[src/rtl/l2_maxpool_stream.sv]
// Streaming 2x2 / stride-2 signed max-pool between the layer-1 conv output and the layer-2 input memory.
// Pixels arrive in raster order (x, then y, then channel); pooled words leave with their coordinates.
`timescale 1ns/1ps

module l2_maxpool_stream #(
    parameter int DATA_SIZE   = 64,
    parameter int INPUT_DIM   = 26,
    parameter int NUM_CHANNEL = 16
) (
    input  logic                 clk,
    input  logic                 reset,
    input  logic                 start,
    output logic                 busy,
    input  logic                 in_valid,
    output logic                 in_ready,
    input  logic [DATA_SIZE-1:0] in_data,
    output logic                 out_valid,
    input  logic                 out_ready,
    output logic [DATA_SIZE-1:0] out_data,
    output logic [15:0]          out_x,
    output logic [15:0]          out_y,
    output logic [15:0]          out_ch,
    output logic                 frame_done
);

    localparam int          OUT_DIM = INPUT_DIM / 2;
    localparam int          IDX_W   = (OUT_DIM > 1) ? $clog2(OUT_DIM) : 1;
    localparam logic [15:0] XY_LAST = 16'(INPUT_DIM - 1);
    localparam logic [15:0] CH_LAST = 16'(NUM_CHANNEL - 1);

    generate
        if ((INPUT_DIM % 2) != 0) begin : g_bad_dim
            $error("l2_maxpool_stream: INPUT_DIM must be even");
        end
    endgenerate

    typedef enum logic [1:0] {IDLE, RUN, DRAIN, DONE} state_t;

    state_t                       state;
    logic [15:0]                  x;
    logic [15:0]                  y;
    logic [15:0]                  ch;
    logic signed [DATA_SIZE-1:0]  hold;
    logic signed [DATA_SIZE-1:0]  line_buf [OUT_DIM];
    logic                         accept;
    logic                         last_pixel;
    logic [IDX_W-1:0]             lb_idx;
    logic signed [DATA_SIZE-1:0]  pix;
    logic signed [DATA_SIZE-1:0]  pair_max;
    logic signed [DATA_SIZE-1:0]  window_max;

    function automatic logic signed [DATA_SIZE-1:0] smax(input logic signed [DATA_SIZE-1:0] a,
                                                         input logic signed [DATA_SIZE-1:0] b);
        return (a > b) ? a : b;
    endfunction

    // A full output register that is not being drained this cycle stalls the input side.
    assign in_ready   = (state == RUN) && !(out_valid && !out_ready);
    assign accept     = in_valid && in_ready;
    assign last_pixel = (x == XY_LAST) && (y == XY_LAST) && (ch == CH_LAST);
    assign pix        = $signed(in_data);
    assign lb_idx     = x[IDX_W:1];
    assign pair_max   = smax(hold, pix);
    assign window_max = smax(line_buf[lb_idx], pair_max);

    // Even rows fold pixel pairs into the line buffer; odd rows combine with it on the odd column.
    always_ff @(posedge clk) begin
        if (accept) begin
            if (!x[0]) begin
                hold <= pix;
            end else if (!y[0]) begin
                line_buf[lb_idx] <= pair_max;
            end
        end
    end

    always_ff @(posedge clk or negedge reset) begin
        if (!reset) begin
            state      <= IDLE;
            busy       <= 1'b0;
            frame_done <= 1'b0;
            x          <= '0;
            y          <= '0;
            ch         <= '0;
            out_valid  <= 1'b0;
            out_data   <= '0;
            out_x      <= '0;
            out_y      <= '0;
            out_ch     <= '0;
        end else begin
            frame_done <= 1'b0;

            if (accept && x[0] && y[0]) begin
                out_valid <= 1'b1;
                out_data  <= window_max;
                out_x     <= {1'b0, x[15:1]};
                out_y     <= {1'b0, y[15:1]};
                out_ch    <= ch;
            end else if (out_ready) begin
                out_valid <= 1'b0;
            end

            if (accept) begin
                if (x == XY_LAST) begin
                    x <= '0;
                    if (y == XY_LAST) begin
                        y  <= '0;
                        ch <= (ch == CH_LAST) ? 16'd0 : ch + 16'd1;
                    end else begin
                        y <= y + 16'd1;
                    end
                end else begin
                    x <= x + 16'd1;
                end
            end

            // The frame only ends once the final pooled word has left the output register.
            case (state)
                IDLE: begin
                    if (start) begin
                        state <= RUN;
                        busy  <= 1'b1;
                    end
                end
                RUN: begin
                    if (accept && last_pixel) begin
                        state <= DRAIN;
                    end
                end
                DRAIN: begin
                    if (!out_valid) begin
                        state      <= DONE;
                        busy       <= 1'b0;
                        frame_done <= 1'b1;
                    end
                end
                DONE: begin
                    state <= IDLE;
                end
                default: begin
                    state <= IDLE;
                end
            endcase
        end
    end

endmodule

[config.mk]
export PLATFORM = asap7
export DESIGN_NAME = l2_maxpool_stream
export DESIGN_NICKNAME = d
export VERILOG_FILES = /design/src/rtl/l2_maxpool_stream.sv
export SDC_FILE = /design/constraint.sdc
export NUM_CORES = 1
export LEC_CHECK = 0
export BUFFER_PORTS_ARGS = -buffer_cell BUFx2_ASAP7_75t_R
export CAP_MARGIN = 15
export CELL_PAD_IN_SITES_DETAIL_PLACEMENT = 1
export CELL_PAD_IN_SITES_GLOBAL_PLACEMENT = 2
export CORE_MARGIN = 1.2
export CORE_UTILIZATION = 40
export CORNER = TC
export DETAILED_ROUTE_END_ITERATION = 10
export PLACE_DENSITY_LB_ADDON = 0.2
export SLEW_MARGIN = 40
export SYNTH_ARGS = -nofsm -noshare
export SYNTH_HDL_FRONTEND = slang
export SYNTH_SLANG_ARGS = --single-unit
[constraint.sdc]
# times in ps, capacitances in fF
create_clock -name clk -period 1480 [get_ports clk]
set_input_delay 222 -clock clk [delete_from_list [all_inputs] [get_ports clk]]
set_output_delay 222 -clock clk [all_outputs]
set_load 2 [all_outputs]
==> impl_results.md, run 1 <==
* Outcome: complete, no violations
* RSZ-0062 raised after global routing: no
* Overall Global Routing Usage at 11.6%
* Total core area at 0.00202 mm^2
* Most frequent cell after synthesis: NAND2x1
* Clk slew on worst S/H paths at 17 ps
* Sequential share of the synthesized area at 39.6%
* Fin. Hold Viols at 0
* Worst Tran Pin Value at 263 ps
* Sw Pwr at 1.59 mW
* Worst Path Arrival at 1161 ps
* Post-synth top area share at 32.0%
* CP startpoint: in_data[28]
* Synth Area per Inst at 0.129 um^2
* Synth Cell Area at 816 um^2
* Via count at 58,586
* DP Area at 824 um^2
* Drt pass-1 iters at 6
* Sequential power share at 26.8%
* Crit end category: flop
* WP data required at 1565 ps
* Worst Hold Class: reg2reg
* Hold WS at 63.1 ps
* FF-to-FF Start: x[2]$_DFFE_PN0P_
* H-tree lvl count at 2
* Synthesized instance count at 6,353
* Top cells by area, synth: DFFHQNx1, OA21x2, NAND2x1, DFFASRHQNx1, BUFx2
* Number of global-route vias before repair at 51,206
* Final WL at 22,700 um
* Post-Place Setup Slack at 347 ps
* Max frequency at 0.930 GHz
* Setup Skew at 13.4 ps
* Iteration-0 DRC Markers at 1,416
* Area of the die at 0.00226 mm^2
* First-pass GRT wire length at 32,400 um
* Clock Latency Late Sink at 103 ps
* Crit-path max FO at 77
* Die height at 47.6 um
* Max-cap violations at 0
* Vias per cell at 8.60
* Power Dens Cells at 4390 mW/mm^2
* Synth Register Bits at 1,059
* Slew HR at 17.9%
* Commonest cells post-synth: NAND2x1, OA21x2, DFFHQNx1, BUFx2, INVx1
* Die width at 47.6 um
* Main flop type after synthesis: DFFHQNx1
* Routed Antenna Nets at 0
* Final TNS setup at 0 ps
* Multi-input gate area at 431 um^2
* Number of fill cells at 12,088
* Leakage at 868 nW
* Worst ir drop on vdd at 0.00191 V
* IO Count at 185
* Final WS setup at 404 ps
* Post-DP HPWL at 14,300 um
* Placer congestion estimate at 0.562
* Clk sinks at 1,059
* # hold bufs at CTS at 0
* CTS tree: built
* PostCTS Resize Cnt at 0
* Logic pwr share at 51.9%
* PortBufs at 182
* Slew Viols, Final at 0
* DRC errors left at 0
* Final setup violation count at 0
* Gr ovfl total at 0
* Wirelength per Cell at 3.33 um
* Root buf cell: BUFx16f
* Ant diodes at 0
* Power share of the clock group at 21.3%
* Area grow syn2layout at 6.41%
* Sw frac at 41.6%
* Hold Crit Start: out_valid$_DFFE_PN0P_
* Post-route design area at 869 um^2
* YS warnings at 1
* Rows at 166
* Post-synthesis cell type count at 55
* Synth area leader: DFFHQNx1
* Minimum clock period at 1076 ps
* Crit Path Class: in2reg
* CTS buffer count at 61
* Cell internal pwr at 2.22 mW
* Worst setup SP type: input pin
* Layout net count at 6,410
* Largest net degree at the start of global routing at 129
* Share of cells above drive strength 1 at 35.5%
* Period Utilization, post-route at 72.7%
* Reg area at 323 um^2
* CTS Buffer Depth at 3
* Asr flop ratio synth at 15.4%
* Initial Utilization at 40.4%
* Post-CTS Setup Bufs at 0
-- cells in the final DEF, fill, tap and decap left out, types with 196 or more instances in the layout --
cell type  Yosys  routed
AND2x2       281     281
INVx1        393     389
OR3x1        292     292
AO21x1       350     349
OA21x2      1044    1044
BUFx2        509     196
NAND2x1     1140    1140
OA211x2      264     264
DFFHQNx1     896     896
-- worst max-delay path, stage by stage --
cell     delay (ps)
BUFx2            22
XNOR2x2          39
OR4x1            48
NOR3x1           26
AND4x1           47
OR5x2            38
OR2x2            72
BUFx6f           64
AO21x1           39
AND4x1           36
AND5x1           45
AND4x1           48
OA211x2          36
OR4x1            67
BUFx10           56
BUFx24           47
NOR3x1           38
AO32x1           39
OR3x1            28
-- stage by stage --
step / cells / utilization, % / power, mW
after floorplan: 6516 / - / 2.63
after global placement: 6616 / 40.2 / 2.94
after detailed placement: 6658 / 40.8 / 2.98
after CTS: 6774 / 42.5 / 3.78
after global routing: 6810 / 43.0 / 3.93
final: 6810 / 43.0 / 3.81
-- final timing paths --
kind	end	slack, ps	depth (start not counted)
max	out_data[4]$_DFFE_PN0P_	404	19
min	out_valid$_DFFE_PN0P_	63	1
max reg2reg	out_data[4]$_DFFE_PN0P_	439	19
min reg2reg	out_valid$_DFFE_PN0P_	63	1
max in group asynchronous	out_data[48]$_DFFE_PN0P_	1120	5
min in group asynchronous	out_ch[15]$_DFFE_PN0P_	126	1
-- cells by family after synthesis --
group	after synthesis	share of synthesized area, %
adders and majority gates	30	0.482
xor gates and xnor gates	86	1.71
other	2	0.0107
DFF	1059	39.6
and+or+nand+nor	2240	24.7
buffers and inverters	973	7.62
AOI/OAI and AO/OA	1963	25.9
-- cell type report --
type	count	share of cell area [%]
Multi-Input combinational cell	4319	49.6
Sequential cell	1059	37.2
Timing Repair Buffer	341	4.99
Clock buffer	96	3.72
Inverter	394	2.00
Tap cell	416	1.40
Tie cell	165	0.831
Clock inverter	20	0.250
-- flip-flops by register name, indices dropped and copies added, names as in the netlist, 2 cells and up --
register and flops:
ch 16, hold 64, line_buf 832, out_ch 16, out_data 64, out_x 15, out_y 15, state 2
x 16, y 16
-- layer usage --
| metal | GRT usage, % | vias to the layer above | wire length (um) |
|---|---|---|---|
| M4 | 2.05 | 226 | 1810 |
| M7 | 0 | - | 0 |
| M1 | - | 21255 | - |
| M3 | 21.2 | 2801 | 9840 |
| M2 | 31.9 | 34304 | 10700 |
| M5 | 1.46 | 0 | 351 |
| M6 | 0 | 0 | 0 |
-- power groups by stage --
stage	clock network, mW	logic [mW]	registers (mW)
floorplan	0	1.62	1.01
global route	0.846	2.06	1.02
global placement	0	1.89	1.05
finish	0.813	1.98	1.02
CTS	0.820	1.93	1.02
detailed placement	0	1.93	1.05
(Power assumes the default switching activity.)
==> run 2, diff against run 1 <==
==> constraint.sdc (replaced) <==
# times in ps, capacitances in fF
create_clock -name clk -period 1090 [get_ports clk]
set_input_delay 163.5 -clock clk [delete_from_list [all_inputs] [get_ports clk]]
set_output_delay 163.5 -clock clk [all_outputs]
set_load 2 [all_outputs]
==> impl_results.md, run 2 (synthesis gave the netlist of run 1 again) <==
* Slew HR at 33.2%
* Commonest non-fill, non-tap cell in the layout: NAND2x1
* Share of cells above drive strength 1 at 35.4%
* Number of global-route vias before repair at 51,065
* Max frequency at 1.06 GHz
* Largest regs: line_buf x832, hold x64, out_data x64
* Crit-path max FO at 42
* Most frequent cells in the layout: NAND2x1, OA21x2, DFFHQNx1, INVx1, AO21x1
* Worst ir drop on vdd at 0.00338 V
* Leakage at 856 nW
* Final TNS setup at 0 ps
* PortBufs at 182
* # hold bufs at CTS at 0
* Worst Path Arrival at 1020 ps
* Root buf cell: BUFx16f
* CTS buffer count at 59
* CTS tree: built
* IO Count at 185
* Minimum clock period at 945 ps
* Final setup violation count at 0
* RSZ-0062 raised after global routing: no
* PostCTS Resize Cnt at 0
* DP Area at 825 um^2
* Die width at 47.6 um
* Placer congestion estimate at 0.564
* Crit end category: flop
* Largest net degree at the start of global routing at 105
* Worst Hold Class: in2async
* Post-CTS Setup Bufs at 0
* Area grow syn2layout at 5.84%
* Outcome: complete, no violations
* Clk slew on worst S/H paths at 16 ps
* First-pass GRT wire length at 32,200 um
* Initial Utilization at 40.4%
* Worst setup SP type: flop
* Drt pass-1 iters at 6
* Vias per cell at 8.51
* Area of the die at 0.00226 mm^2
* Largest register by flop count: line_buf
* Wirelength per Cell at 3.28 um
* Overall Global Routing Usage at 11.4%
* DRC errors left at 0
* Layout net count at 6,411
* Period Utilization, post-route at 86.7%
* Setup Skew at 13.9 ps
* Total core area at 0.00202 mm^2
* Ant diodes at 0
* CTS Buffer Depth at 3
* Post-route design area at 864 um^2
* WP data required at 1165 ps
* Largest register FFs at 832
* Power Dens Cells at 5940 mW/mm^2
* Die height at 47.6 um
* Fin. Hold Viols at 0
* Slew Viols, Final at 0
* Crit Path Class: reg2reg
* Via count at 57,906
* Clock Latency Late Sink at 101 ps
* Rows at 166
* Clk sinks at 1,059
* Iteration-0 DRC Markers at 1,102
* Routed Antenna Nets at 0
* Gr ovfl total at 0
* Max-cap violations at 0
* Worst Tran Pin Value at 214 ps
* Post-DP HPWL at 14,400 um
* H-tree lvl count at 2
* Final WL at 22,400 um
[run 2: cell types whose count changed in the layout (fill, tap and decap cells not counted), moves of 3 or more]
cell,before,now
BUFx24,79,73
BUFx12,5,1
INVx2,6,3
BUFx6f,37,47
BUFx16f,28,21
BUFx10,18,15
BUFx3,54,64
[run 2: final cells by class]
cell class              instances  area (um^2)
clock inverters                17         1.50
well taps                     416         12.1
flip-flops and latches       1059          323
clock buffers                  92         31.1
multi-input cells            4319          431
fillers                     12087         1160
inverters                     394         17.4
repair buffers                344         40.6
tie cells                     165         7.22
[run 2: through the flow]
stage	hold slack [ps]	power, mW	instances	worst slack [ps]	util [%]
finish	62.9	5.13	6806	145	42.8
global route	53.5	5.29	6806	122	42.8
CTS	43.3	5.10	6785	168	42.4
detailed placement	63.7	4.04	6676	93.2	40.8
global placement	63.8	4.02	6642	77.7	40.4
floorplan	60.3	3.57	6516	338	-
[run 2: path summary, 6_finish.rpt]
| path | start | end | slack (ps) | depth (start not counted) |
|---|---|---|---|---|
| worst max-delay path | x[1]$_DFFE_PN0P_ | out_data[51]$_DFFE_PN0P_ | 145 | 17 |
| worst min-delay path | reset | out_ch[6]$_DFFE_PN0P_ | 63 | 1 |
| worst max register to register | x[1]$_DFFE_PN0P_ | out_data[51]$_DFFE_PN0P_ | 145 | 17 |
| worst min register to register | out_valid$_DFFE_PN0P_ | out_valid$_DFFE_PN0P_ | 65 | 1 |
| max in group asynchronous | reset | out_data[51]$_DFFE_PN0P_ | 845 | 4 |
| min in group clk | out_valid$_DFFE_PN0P_ | out_valid$_DFFE_PN0P_ | 65 | 1 |
[run 2: critical path, stage by stage (launching register included)]
cell	delay (ps)
DFFASRHQNx1	114
INVx4	75
NAND2x1	121
BUFx6f	56
OA21x2	32
NAND2x1	10
OA211x2	49
INVx1	18
OR4x1	26
AND4x1	31
AND4x1	43
AND4x1	39
AND4x1	36
AND3x1	31
OR2x2	76
BUFx6f	51
AO32x1	38
OR3x1	17
[run 2: power breakdown]
part | total (mW) | switching [mW] | internal, mW
registers | 1.39 | 0.109 | 1.28
logic | 2.67 | 1.60 | 1.07
clock network | 1.07 | 0.430 | 0.640
total | 5.13 | 2.14 | 2.99
[run 2: metal layers]
layer	up-vias	wire length, um	part of all wire (%)	GRT usage [%]
M2	34024	10500	47	31.2
M4	194	1730	7.7	2.20
M1	21254	-	-	-
M7	-	0	0	0
M5	0	269	1.2	1.06
M6	0	0	0	0
M3	2434	9900	44	21.4
==> run 3, diff against run 2 <==
==> constraint.sdc (replaced) <==
# times in ps, capacitances in fF
create_clock -name clk -period 1090 [get_ports clk]
set_input_delay 218 -clock clk [delete_from_list [all_inputs] [get_ports clk]]
set_output_delay 218 -clock clk [all_outputs]
set_load 2 [all_outputs]
==> impl_results.md, run 3 (synthesis gave the netlist of run 1 again) <==
* Outcome: complete, no violations
* Gr ovfl total at 0
* Worst Path Arrival at 1002 ps
* Most frequent cells in the layout: NAND2x1, OA21x2, DFFHQNx1, INVx1, AO21x1
* Commonest non-fill, non-tap cell in the layout: NAND2x1
* RSZ-0062 raised after global routing: no
* Post-DP HPWL at 14,300 um
* Hold WS at 64.9 ps
* Die height at 47.6 um
* Slew Viols, Final at 0
* Vias per cell at 8.57
* Root buf cell: BUFx16f
* Clk slew on worst S/H paths at 22 ps
* Drt pass-1 iters at 6
* Via count at 58,330
* CTS tree: built
* PostCTS Resize Cnt at 0
* Crit path buffers/inverters at 5
* Overall Global Routing Usage at 11.5%
* Layout net count at 6,415
* CTS Buffer Depth at 3
* Largest register by flop count: line_buf
* Area of the die at 0.00226 mm^2
* Crit Path Class: reg2reg
* WP data required at 1184 ps
* Placer congestion estimate at 0.562
* Crit-path slowest cell: BUFx3
* DRC errors left at 0
* Number of global-route vias before repair at 51,111
* Ant diodes at 0
* Worst path top cell family by delay: buffers and inverters
* # hold bufs at CTS at 0
* Area grow syn2layout at 5.96%
* Max incr delay on CP at 73 ps
* DR WL M3 at 9910 um
* Crit-path max FO at 51
* PortBufs at 182
* Worst setup SP type: flop
* Clk sinks at 1,059
* Largest register FFs at 832
* Cell chain of the critical path: BUFx6f > BUFx3 > BUFx3 > OA211x2 > OR4x1 > OA211x2 > INVx1 > OA22x2 > AND4x1 > AO21x1 > AND3x1 > AND4x1 > OA211x2 > OR4x1 > BUFx3 > NOR3x1 > AO32x1 > OR3x1
* Iteration-0 DRC Markers at 1,102
* Worst Tran Pin Value at 246 ps
* Worst ir drop on vdd at 0.00271 V
* Fin. Hold Viols at 0
* M2 Wirelength at 10,600 um
* Final TNS setup at 0 ps
* Crit end category: flop
* Top sig layer: M5
* Power Dens Cells at 5880 mW/mm^2
* Initial Utilization at 40.4%
* Largest regs: line_buf x832, hold x64, out_data x64
* Final setup violation count at 0
* Max frequency at 1.10 GHz
* Fin cells at 6,806
* Clock Latency Late Sink at 108 ps
* H-tree lvl count at 2
* Worst Hold Class: reg2reg
* M4 wire length at 1680 um
* Post-CTS Setup Bufs at 0
* Total core area at 0.00202 mm^2
* Max-cap violations at 0
* Minimum clock period at 909 ps
* First-pass GRT wire length at 32,200 um
* Cell count after placement at 6,680
* Setup Skew at 18.0 ps
* Slew HR at 23.1%
* IO Count at 185
* Share of cells above drive strength 1 at 35.4%
* Largest net degree at the start of global routing at 129
* Leakage at 861 nW
* Die width at 47.6 um
* Final WL at 22,400 um
* Routed Antenna Nets at 0
* Wirelength per Cell at 3.30 um
* Rows at 166
* CTS buffer count at 59
* Period Utilization, post-route at 83.4%
## run 3: changes by cell type in the layout (fill, tap and decap cells not counted), moves of 3 or more
cell,change
BUFx4f,-6
INVx6,+3
INVx3,+4
BUFx2,-5
BUFx12f,+4
BUFx16f,-4
## run 3: path summary, 6_finish.rpt
| path | start | endpoint | slack [ps] | depth (start not counted) |
|---|---|---|---|---|
| worst max-delay path | x[2]$_DFFE_PN0P_ | out_data[10]$_DFFE_PN0P_ | 181 | 18 |
| worst min-delay path | line_buf[8][15]$_DFFE_PP_ | line_buf[8][15]$_DFFE_PP_ | 65 | 2 |
| worst max register to register | x[2]$_DFFE_PN0P_ | out_data[10]$_DFFE_PN0P_ | 181 | 18 |
| worst min register to register | line_buf[8][15]$_DFFE_PP_ | line_buf[8][15]$_DFFE_PP_ | 65 | 2 |
| max in group asynchronous | reset | out_data[48]$_DFFE_PN0P_ | 830 | 3 |
| min in group asynchronous | reset | out_ch[6]$_DFFE_PN0P_ | 111 | 1 |
## run 3: final cells by class
type / count / area [um^2]
Fill cell: 12197 / 1160
Multi-Input combinational cell: 4319 / 431
Sequential cell: 1059 / 323
Timing Repair Buffer: 348 / 42.3
Clock buffer: 82 / 28.9
Inverter: 394 / 17.4
Tap cell: 416 / 12.1
Tie cell: 165 / 7.22
Clock inverter: 23 / 2.97
## run 3: per-stage QoR
| step | util [%] | instance area (um^2) | worst slack (ps) | power, mW |
|---|---|---|---|---|
| finish | 42.8 | 865 | 181 | 5.09 |
| detailed placement | 40.9 | 826 | 120 | 4.05 |
| global placement | 40.4 | 817 | 126 | 4.03 |
| CTS | 42.4 | 858 | 211 | 5.08 |
| global route | 42.8 | 865 | 158 | 5.25 |
| floorplan | - | 824 | 283 | 3.57 |
## run 3: worst register-to-register path, stage delays in order, from the launching register on
cell	delay (ps)
DFFASRHQNx1	64
BUFx6f	32
BUFx3	76
BUFx3	65
OA211x2	104
OR4x1	35
OA211x2	50
INVx1	37
OA22x2	30
AND4x1	31
AO21x1	18
AND3x1	29
AND4x1	44
OA211x2	33
OR4x1	39
BUFx3	75
NOR3x1	70
AO32x1	40
OR3x1	28
## run 3: routing by layer
layer / vias to the layer above / track usage, %
M7: - / 0
M6: 0 / 0
M5: 0 / 1.27
M4: 204 / 1.87
M3: 2658 / 21.5
M2: 34213 / 31.5
M1: 21255 / -
## run 3: power by group
| group | internal, mW | leakage (nW) | switching, mW |
|---|---|---|---|
| clock network | 0.604 | 49.4 | 0.439 |
| registers | 1.28 | 221 | 0.106 |
| logic | 1.05 | 590 | 1.61 |
